===== src/rtl/reg_wb_ctrl_pkg.sv =====
// reg_wb_ctrl_pkg: shared widths and types for the register writeback controller
package reg_wb_ctrl_pkg;
    localparam int REG_W    = 3;
    localparam int DATA_W   = 32;
    localparam int NUM_REGS = 8;
    localparam int CNT_MAX  = 3;
    localparam int CNT_W    = 2;
    localparam int WB_W     = REG_W + DATA_W;
    typedef logic [REG_W-1:0]  reg_idx_t;
    typedef logic [DATA_W-1:0] data_t;
    typedef logic [CNT_W-1:0]  cnt_t;
    typedef struct packed {
        reg_idx_t rd;
        data_t    data;
    } wb_req_t;
endpackage


===== src/rtl/reg_wb_ctrl_wb_fifo.sv =====
// wb_fifo: power-of-two FIFO holding load writeback requests; push and pop may coincide when full
module wb_fifo #(
    parameter int DEPTH = 4,
    parameter int W     = 35
) (
    input  logic         clk,
    input  logic         rst,
    input  logic         push,
    input  logic [W-1:0] din,
    output logic         full,
    input  logic         pop,
    output logic [W-1:0] dout,
    output logic         empty
);
    localparam int AW = $clog2(DEPTH);
    logic [W-1:0] mem [DEPTH];
    logic [AW:0]  wr_ptr;
    logic [AW:0]  rd_ptr;
    logic         do_push;
    logic         do_pop;
    assign empty   = wr_ptr == rd_ptr;
    assign full    = wr_ptr == {~rd_ptr[AW], rd_ptr[AW-1:0]};
    assign do_pop  = pop && !empty;
    assign do_push = push && (!full || do_pop);
    assign dout    = mem[rd_ptr[AW-1:0]];
    always_ff @(posedge clk) begin
        if (rst) begin
            wr_ptr <= '0;
            rd_ptr <= '0;
        end else begin
            if (do_push) begin
                mem[wr_ptr[AW-1:0]] <= din;
                wr_ptr <= wr_ptr + 1'b1;
            end
            if (do_pop)
                rd_ptr <= rd_ptr + 1'b1;
        end
    end
endmodule


===== src/rtl/reg_wb_ctrl.sv =====
// reg_wb_ctrl: arbitrates ALU and queued load writebacks onto one register-file port with per-register scoreboarding
module reg_wb_ctrl
    import reg_wb_ctrl_pkg::*;
#(
    parameter int DEPTH = 4
) (
    input  logic              clk,
    input  logic              rst,
    input  logic              alloc_valid,
    input  logic [REG_W-1:0]  alloc_reg,
    output logic              alloc_ready,
    input  logic              alu_valid,
    input  logic [REG_W-1:0]  alu_reg,
    input  logic [DATA_W-1:0] alu_data,
    output logic              alu_ready,
    input  logic              ld_valid,
    input  logic [REG_W-1:0]  ld_reg,
    input  logic [DATA_W-1:0] ld_data,
    output logic              ld_ready,
    output logic [DATA_W-1:0] rf_in,
    output logic [REG_W-1:0]  rf_w,
    output logic              rf_we,
    output logic [NUM_REGS-1:0] busy
);
    cnt_t [NUM_REGS-1:0] cnt;
    cnt_t [NUM_REGS-1:0] cnt_nxt;
    wb_req_t  head;
    wb_req_t  ld_req;
    logic     full;
    logic     empty;
    logic     alloc_fire;
    logic     alu_fire;
    logic     ld_fire;
    logic     pop;
    logic     wr_sel;
    reg_idx_t wr_reg;
    data_t    wr_data;
    assign alloc_ready = !rst && cnt[alloc_reg] != CNT_W'(CNT_MAX);
    assign alu_ready   = !rst && !full;
    assign ld_ready    = !rst && !full;
    assign alloc_fire  = alloc_valid && alloc_ready;
    assign alu_fire    = alu_valid && alu_ready;
    assign ld_fire     = ld_valid && ld_ready;
    assign pop         = !rst && !alu_fire && !empty;
    assign wr_sel      = alu_fire || pop;
    assign wr_reg      = alu_fire ? alu_reg : head.rd;
    assign wr_data     = alu_fire ? alu_data : head.data;
    assign ld_req      = '{rd: ld_reg, data: ld_data};
    wb_fifo #(.DEPTH(DEPTH), .W(WB_W)) u_fifo (
        .clk   (clk),
        .rst   (rst),
        .push  (ld_fire),
        .din   (ld_req),
        .full  (full),
        .pop   (pop),
        .dout  (head),
        .empty (empty)
    );
    // Decrement saturates at zero so a stray write cannot underflow the count
    always_comb begin
        cnt_nxt = cnt;
        for (int n = 0; n < NUM_REGS; n++) begin
            cnt_nxt[n] = cnt[n]
                + CNT_W'(alloc_fire && alloc_reg == REG_W'(n))
                - CNT_W'(wr_sel && wr_reg == REG_W'(n) && cnt[n] != '0);
        end
    end
    always_ff @(posedge clk) begin
        if (rst) begin
            cnt   <= '0;
            busy  <= '0;
            rf_we <= 1'b0;
            rf_w  <= '0;
            rf_in <= '0;
        end else begin
            cnt   <= cnt_nxt;
            rf_we <= wr_sel;
            rf_w  <= wr_reg;
            rf_in <= wr_data;
            for (int n = 0; n < NUM_REGS; n++)
                busy[n] <= cnt_nxt[n] != '0;
        end
    end
endmodule

===== config.mk =====
export PLATFORM = ihp-sg13g2
export DESIGN_NAME = reg_wb_ctrl
export DESIGN_NICKNAME = d
export VERILOG_FILES = /design/src/rtl/reg_wb_ctrl_pkg.sv /design/src/rtl/reg_wb_ctrl_wb_fifo.sv /design/src/rtl/reg_wb_ctrl.sv
export SDC_FILE = /design/constraint.sdc
export NUM_CORES = 1
export LEC_CHECK = 0
export ABC_AREA = 0
export BUFFER_PORTS_ARGS = -buffer_cell sg13g2_buf_2
export CAP_MARGIN = 30
export CORE_MARGIN = 20
export CORE_UTILIZATION = 50
export CTS_CLUSTER_DIAMETER = 120
export DETAILED_ROUTE_END_ITERATION = 8
export PLACE_DENSITY = 0.75
export SYNTH_ARGS = -nofsm -noshare
export SYNTH_HDL_FRONTEND = slang
export SYNTH_SLANG_ARGS = --single-unit

===== constraint.sdc =====
create_clock -name clk -period 1.6 [get_ports clk]
set_input_delay 0.24 -clock clk [delete_from_list [all_inputs] [get_ports clk]]
set_output_delay 0.24 -clock clk [all_outputs]
set_load 0.02 [all_outputs]

==> results of run 1 <==
## worst max-delay path, cell delays in order (launching register included)
cell and delay [ns]:
dfrbpq_1 0.22, xnor2_1 0.13, buf_1 0.10, nand3_1 0.05, buf_4 0.10, buf_1 0.08
nand4_1 0.17, a22oi_1 0.24, mux2_1 0.22, mux2_1 0.13
## Yosys cell counts (all sizes together)
cell	number
xor2	6
a22oi	8
mux2	156
a21o	3
tiehi	1
and2	2
and3	1
mux4	36
or4	2
a21oi	53
dfrbpq	208
nand3b	2
or2	1
buf	58
o21ai	21
xnor2	3
nor4	5
nand3	10
nor2b	15
nand2	82
nand2b	11
inv	5
nand4	4
nor2	40
## routing by layer
layer   track usage [%]  vias up  part of all wire, %
Metal1                -     3359                    -
Metal2             18.9     2690                   55
Metal3             12.2       68                   44
Metal4           0.0598        0                  1.3
Metal5                0        -                    0
## stage by stage
step,hold WS (ns),power (uW)
after floorplan,0.299,10700
after global placement,0.308,11300
after detailed placement,0.309,11400
after CTS,0.0889,15600
after global routing,0.0769,16000
final,0.107,15500
## power by group through the flow
stage	Combinational, uW	Sequential, uW	Clock [uW]
after floorplan	1650	9080	0
after global placement	2160	9130	0
after detailed placement	2200	9160	0
after CTS	2210	9100	4280
after global routing	2380	9190	4460
final	2200	9090	4230
## worst paths after layout
kind,from,end,slack [ns]
max,u_fifo.wr_ptr[1],cnt[10],0.05
min,alu_data[22],rf_in[22],0.11
max reg2reg,u_fifo.wr_ptr[1],cnt[10],0.05
min reg2reg,u_fifo.mem[3][4],u_fifo.mem[3][4],0.31
## flip-flops by register name (all words and copies together), names as in the netlist, named ones only
name,count
rf_in,32
busy,8
u_fifo.rd_ptr,3
u_fifo.wr_ptr,3
rf_w,3
cnt,16
rf_we,1
u_fifo.mem,140
## final cells by class
type	count	area (um2)	area share, %
Timing Repair Buffer	202	1800	8.37
Tie cell	208	1510	7.03
Inverter	5	27.2	0.127
Clock buffer	33	1390	6.46
Multi-Input combinational cell	461	6570	30.6
Sequential cell	208	10200	47.4
## kinds of logic after synthesis
kind of cell | synth area share [%]
buffers and inverters | 4.33
flip-flops | 58.2
AND/OR/NAND/NOR | 8.17
AO/OA/AOI/OAI | 4.58
XOR/XNOR | 0.746
multiplexers | 24.0
other | 0.0414
## repair_timing
| action | in CTS | in global routing |
|---|---|---|
| gates cloned | 0 | 0 |
| setup buffers | 0 | 2 |
| endpoints found under the setup margin | 1 | 21 |
| resized for setup | 1 | 2 |
| pin swaps | 0 | 1 |
==> flow_summary.yaml, run 1 <==
cells_and_area:
  layout_common_cells: "208 x dfrbpq_1, 208 x tiehi, 156 x mux2_1, 145 x buf_2, 81 x nand2_1"
  final_util_pct: 63.4
  antennaDiodeCount: 0
  nets: 1195
  final_area_um2: 21500
  drive_above_1_share_pct: 17.0
  fillers: 1623
  area_growth_pct: 22.6
  stdcell_count: 1117
power:
  clockPowerShare_pct: 27.3
  power.leakage_uw: 0.916
  max-vdd-ir-drop_uv: 6540
  power_switching_uw: 2740
  switching_share_pct: 17.7
  power_density_nw_per_um2: 722
  internal_power_uw: 12800
  p_comb_share_pct: 14.2
  p_seq_share_pct: 58.6
routing:
  wirelength_um: 30000
  ant_nets: 0
  num_vias: 6117
  first_pass_iters: 6
  wl_metal3_um: 13200
  first_iter_violations: 216
  drc: 0
  wl_metal4_um: 386
  vias_per_cell: 5.48
  metal2_length_um: 16400
  wire_per_inst_um: 26.8
clocking:
  root_buffer: "buf_8"
  cts_tree: "done"
  htree_levels: 2
  insertion_delay_ns: 0.30
  cts.sink_count: 208
  path_clk_slew_ns: 0.03
  hold_buffers: 0
  cts_buffers: 31
  ctsLongestPathBuffers: 3
worst_setup_path:
  cp_data_arrival_time_ns: 1.74
  cp_data_required_time_ns: 1.78
  worstRegToRegCells: 9
  path_class: "reg2reg"
  path_max_fanout: 6
  cp-start-kind: "register"
  cp-end-kind: "register"
placement:
  post-place-cells: 1082
  gp_congestion: 0.541
  portBuffers: 124
  pre_cts_ws_ns: -0.00239
  place_area_um2: 20100
  dp_hpwl_um: 23400
grt:
  antenna_found_initial: 0
  grtUsageTotal_pct: 7.62
  first_global_vias: 6601
  grt_max_degree: 9
  grt_pass1_wl_um: 45800
  grt_overflow_total: 0
sta:
  hold_violations: 0
  worst_pin_slew_ns: 0.464
  min_period_ns: 1.55
  max_slew_margin_pct: 81.5
  timing.final.ws_setup_ns: 0.0464
  setup_viol_count_final: 0
  fmax_ghz: 0.644
  fin_tns_setup_ns: 0
  fin_crit_sh_pct: 97.1
  drv_fanout: 0
  slew_violations: 0
  skew_ns: 0.00614
die:
  die_x_um: 227
  num_tap_cells: 0
  pin_count: 125
  dieArea_um2: 51600
  fp.dieH_um: 227
  core_region_area_um2: 33900
  start_util_pct: 51.7
  rows: 48
synthesis:
  synthCells: 733
  ys_seq_area_share_pct: 58.2
  netlist.area_leader.share_pct: 58.2
  synth_top_cell_by_area: "dfrbpq_1"
  synth.area.top_cells: "dfrbpq_1 58%, mux2_1 16%, mux4_1 7.8%"
  synth.avg_cell_area_um2: 23.9
  ys_ff_latch: 208
  synth-warning-count: 1
  synth_area_um2: 17500
  synth_cell_type_count: 31
flow_run:
  drv_cap: 0
hold_path:
  hold_path_depth: 3
  hp-class: "in2reg"
outcome:
  outcome: "completed"
(Power assumes the default switching activity.)
==> run 2, diff against run 1 <==
--- a/config.mk
+++ b/config.mk
@@ -8,11 +8,13 @@
 export ABC_AREA = 0
 export BUFFER_PORTS_ARGS = -buffer_cell sg13g2_buf_2
 export CAP_MARGIN = 30
+export CELL_PAD_IN_SITES_DETAIL_PLACEMENT = 0
+export CELL_PAD_IN_SITES_GLOBAL_PLACEMENT = 1
 export CORE_MARGIN = 20
-export CORE_UTILIZATION = 50
+export CORE_UTILIZATION = 49
 export CTS_CLUSTER_DIAMETER = 120
 export DETAILED_ROUTE_END_ITERATION = 8
-export PLACE_DENSITY = 0.75
+export PLACE_DENSITY = 0.85
 export SYNTH_ARGS = -nofsm -noshare
 export SYNTH_HDL_FRONTEND = slang
 export SYNTH_SLANG_ARGS = --single-unit
==> run 2 against run 1 <==
Sequential power barely moved. Largest power group unchanged. Die area is 1.7% higher. Sequential share of layout area down 0.17 points. Register-to-register slack hardly changed. Clock-buffer cell count unchanged. Global-route usage is 0.15 points lower. Cell count about the same. Combinational power barely moved. Power hardly changed.
==> flow_summary.yaml, run 2 (synthesized netlist as in run 1, its figures left out) <==
worst_setup_path:
  path_class: "reg2reg"
  cp_common_cell: "mux2_1"
  crit_family: "compound AO/OA/AOI/OAI gates"
  cp_data_arrival_time_ns: 1.73
  critPathMaxStageDelay_ns: 0.23
  path_max_fanout: 7
  critPathBufInv: 1
  cp_data_required_time_ns: 1.78
  cp-start-kind: "register"
  cp_cell_sequence: "xnor2_1 > and3_2 > buf_1 > o21ai_1 > a22oi_1 > mux2_1 > mux2_1"
  slowest_stage: "and3_2"
  cp-end-kind: "register"
grt:
  grt_pass1_wl_um: 45700
  grt_max_degree: 9
  grt_overflow_total: 0
  first_global_vias: 6601
  antenna_found_initial: 0
  grtUsageTotal_pct: 7.46
placement:
  gp_congestion: 0.503
  pre_cts_ws_ns: -0.0541
  dp_hpwl_um: 22800
  portBuffers: 124
cells_and_area:
  nets: 1196
  largest_register_ffs: 140
  antennaDiodeCount: 0
  final_common_cell: "tiehi"
  layout_common_cells: "208 x tiehi, 207 x dfrbpq_1, 156 x mux2_1, 139 x buf_2, 81 x nand2_1"
  area_growth_pct: 23.1
  drive_above_1_share_pct: 17.3
clocking:
  htree_levels: 2
  path_clk_slew_ns: 0.03
  root_buffer: "buf_8"
  insertion_delay_ns: 0.30
  cts_buffers: 31
  ctsLongestPathBuffers: 3
  cts.sink_count: 208
  cts_tree: "done"
routing:
  wirelength_um: 29900
  metal2_length_um: 16700
  num_vias: 6094
  first_iter_violations: 223
  vias_per_cell: 5.45
  ant_nets: 0
  first_pass_iters: 4
  wl_metal4_um: 254
  wire_per_inst_um: 26.8
  wl_metal3_um: 13000
  drc: 0
  dr.max_layer_used: "Metal4"
sta:
  timing.final.ws_setup_ns: 0.0540
  max_slew_margin_pct: 86.2
  fmax_ghz: 0.647
  worst_pin_slew_ns: 0.346
  hold_violations: 0
  drv_fanout: 0
  fin_crit_sh_pct: 96.6
  slew_violations: 0
  setup_viol_count_final: 0
  skew_ns: 0.0107
  min_period_ns: 1.55
  rsz0062_at_grt: "true"
die:
  dieArea_um2: 52500
  rows: 49
  fp.dieH_um: 229
  core_region_area_um2: 34900
  num_tap_cells: 0
  pin_count: 125
  start_util_pct: 50.1
  die_x_um: 229
flow_run:
  drv_cap: 0
power:
  total_power_uw: 15500
  power.leakage_uw: 0.979
  max-vdd-ir-drop_uv: 10600
  power_density_nw_per_um2: 719
outcome:
  outcome: "completed"
hold_path:
  hp-class: "in2reg"
## run 2: changes by cell type in the layout (fill, tap and decap cells not counted)
| cell | previous run | this run |
|---|---|---|
| buf_2 | 145 | 139 |
| buf_8 | 7 | 11 |
| buf_4 | 5 | 7 |
| and3_1 | 1 | 0 |
| and3_2 | 0 | 1 |
| buf_1 | 50 | 51 |
| dfrbpq_1 | 208 | 207 |
| dfrbpq_2 | 0 | 1 |
| nor2_1 | 40 | 39 |
| nor2_2 | 0 | 1 |
## run 2: final timing paths
path	start	end	slack, ns	cells past startpoint
hold reg to reg	u_fifo.mem[1][25]	u_fifo.mem[1][25]	0.31	1
setup / recovery	u_fifo.rd_ptr[1]	cnt[2]	0.05	7
hold / removal	alu_data[3]	rf_in[3]	0.11	3
setup reg to reg	u_fifo.rd_ptr[1]	cnt[2]	0.05	7
## run 2: cell type report
class / instances / area [um2]
repair buffers: 203 / 1870
flip-flops and latches: 208 / 10200
inverters: 5 / 27.2
multi-input cells: 461 / 6570
clock buffers: 33 / 1390
tie cells: 208 / 1510
fillers: 1721 / 13400
## run 2: report_power, final
group          internal, uW  switching [uW]
clock network          2760            1470
logic                  1350             857
registers              8680             395
total                 12800            2720
## run 2: routing by layer
metal	vias up	track usage (%)
Metal1	3357	-
Metal2	2695	18.7
Metal3	42	11.9
Metal4	0	0
Metal5	-	0
## run 2: per-stage QoR
stage	cell area [um2]	cells	setup TNS [ns]	util (%)	hold WS (ns)
after CTS	21500	1112	0	61.6	0.0885
after global routing	21600	1118	-0.0381	61.7	0.0844
final	21600	1118	0	61.7	0.108
after floorplan	19000	940	0	-	0.299
after detailed placement	20100	1079	-0.257	57.6	0.310
after global placement	20100	1079	-0.136	57.6	0.308
## run 2: worst reg2reg max path: stages (launching register included)
cell	delay (ns)
dfrbpq_1	0.21
xnor2_1	0.17
and3_2	0.23
buf_1	0.10
o21ai_1	0.15
a22oi_1	0.22
mux2_1	0.22
mux2_1	0.13
## run 2: what timing repair did
item / in CTS / in global routing
endpoints found under the hold margin: 0 / 0
pin swaps: 0 / 6
setup endpoints to repair: 6 / 61
gates resized for setup: 1 / 5
setup buffers: 0 / 6
cloned: 0 / 0
hold buffers: 0 / 0
==> run 3, diff against run 2 <==
--- a/config.mk
+++ b/config.mk
@@ -15,6 +15,7 @@
 export CTS_CLUSTER_DIAMETER = 120
 export DETAILED_ROUTE_END_ITERATION = 8
 export PLACE_DENSITY = 0.85
+export RECOVER_POWER = 100
 export SYNTH_ARGS = -nofsm -noshare
 export SYNTH_HDL_FRONTEND = slang
 export SYNTH_SLANG_ARGS = --single-unit
==> run 3 against run 2 <==
First-iteration DRC count fell by 8.5%. Design area fell by 0.37%. Power fell by 0.29%. Non-clock buffer count is the same. Cell count is the same. Worst hold slack better by 0.0029 ns. Critical path depth unchanged. Die area unchanged.
==> flow_summary.yaml, run 3 (synthesized netlist as in run 1, its figures left out) <==
sta:
  skew_ns: 0.0105
  drv_fanout: 0
  min_period_ns: 1.55
  slew_violations: 0
  hold_violations: 0
  hold_ws_ns: 0.111
  fin_crit_sh_pct: 96.8
  rsz0062_at_grt: "true"
  worst_pin_slew_ns: 0.339
  fmax_ghz: 0.646
  setup_viol_count_final: 0
  max_slew_margin_pct: 86.5
worst_setup_path:
  cp-end-kind: "register"
  cp_data_arrival_time_ns: 1.73
  cp-start-kind: "register"
  cp_data_required_time_ns: 1.78
  path_max_fanout: 7
  path_class: "reg2reg"
grt:
  grt_max_degree: 9
  grtUsageTotal_pct: 7.46
  grt_pass1_wl_um: 45700
  first_global_vias: 6601
  antenna_found_initial: 0
  grt_overflow_total: 0
flow_run:
  drv_cap: 0
clocking:
  root_buffer: "buf_8"
  htree_levels: 2
  insertion_delay_ns: 0.30
  path_clk_slew_ns: 0.03
  cts_buffers: 31
  cts.sink_count: 208
  ctsLongestPathBuffers: 3
  cts_tree: "done"
power:
  total_power_uw: 15500
  power_density_nw_per_um2: 720
  max-vdd-ir-drop_uv: 8550
  power.leakage_uw: 0.978
cells_and_area:
  final_common_cell: "tiehi"
  stdcell_count: 1118
  drive_above_1_share_pct: 13.3
  antennaDiodeCount: 0
  layout_common_cells: "208 x tiehi, 207 x dfrbpq_1, 156 x mux2_1, 95 x buf_2, 95 x buf_1"
  area_growth_pct: 22.6
  fillers: 1742
  largest_register_ffs: 140
  nets: 1196
die:
  pin_count: 125
  dieArea_um2: 52500
  die_x_um: 229
  core_region_area_um2: 34900
  num_tap_cells: 0
  rows: 49
  start_util_pct: 50.1
  fp.dieH_um: 229
routing:
  num_vias: 6044
  first_iter_violations: 204
  first_pass_iters: 4
  ant_nets: 0
  drc: 0
  wire_per_inst_um: 26.7
  vias_per_cell: 5.41
  wirelength_um: 29900
placement:
  gp_congestion: 0.503
  portBuffers: 124
  post-place-cells: 1079
  dp_hpwl_um: 22800
hold_path:
  hp-class: "in2reg"
outcome:
  outcome: "completed"
==> run 3: cell count changes in the layout (fill, tap and decap cells not counted) <==
cell   previous run  this run
buf_1            51        95
buf_2           139        95
==> run 3: routing by layer <==
| metal | wire length, um | share of wire, % | vias up | global-route usage [%] |
|---|---|---|---|---|
| Metal1 | - | - | 3355 | - |
| Metal5 | 6 | 0.020 | - | 0 |
| Metal2 | 16700 | 56 | 2654 | 18.7 |
| Metal4 | 223 | 0.75 | 2 | 0 |
| Metal3 | 12900 | 43 | 33 | 11.9 |
==> run 3: timing repair <==
action / in CTS / in global routing
setup buffers: 0 / 6
hold buffers: 0 / 0
pin swaps: 0 / 6
endpoints found under the setup margin: 6 / 61
gates resized for setup: 1 / 5
==> run 3: layout make-up <==
class	count	area (um2)	area share (%)
sequential	208	10200	47.4
clock buffer	33	1390	6.46
timing repair buffer	203	1790	8.35
multi-input combinational	461	6570	30.6
tie	208	1510	7.03
inverter	5	27.2	0.127
==> run 3: through the flow <==
step | setup WS [ns] | TNS, ns | utilization [%] | area, um2
3_3_place_gp | -0.0212 | -0.136 | 57.6 | 20100
3_5_place_dp | -0.0541 | -0.257 | 57.6 | 20100
2_1_floorplan | 0.174 | 0 | - | 19000
4_1_cts | 0.0111 | 0 | 61.6 | 21500
6_report | 0.0518 | 0 | 61.5 | 21500
5_1_grt | -0.0167 | -0.0381 | 61.5 | 21500
==> run 3: worst paths after layout <==
| check | cells past startpoint | endpoint | start | slack [ns] |
|---|---|---|---|---|
| max reg2reg | 7 | cnt[2] | u_fifo.rd_ptr[1] | 0.05 |
| max | 7 | cnt[2] | u_fifo.rd_ptr[1] | 0.05 |
| min reg2reg | 1 | u_fifo.mem[1][25] | u_fifo.mem[1][25] | 0.31 |
| min | 3 | rf_in[3] | alu_data[3] | 0.11 |
==> run 3: worst max-delay path: stages (launching register included) <==
cell      delay, ns
dfrbpq_1       0.21
xnor2_1        0.17
and3_2         0.23
buf_1          0.10
o21ai_1        0.15
a22oi_1        0.22
mux2_1         0.22
mux2_1         0.13
==> run 3: report_power, final <==
| group | switching, uW | internal (uW) |
|---|---|---|
| registers | 393 | 8680 |
| clock network | 1460 | 2760 |
| logic | 856 | 1310 |
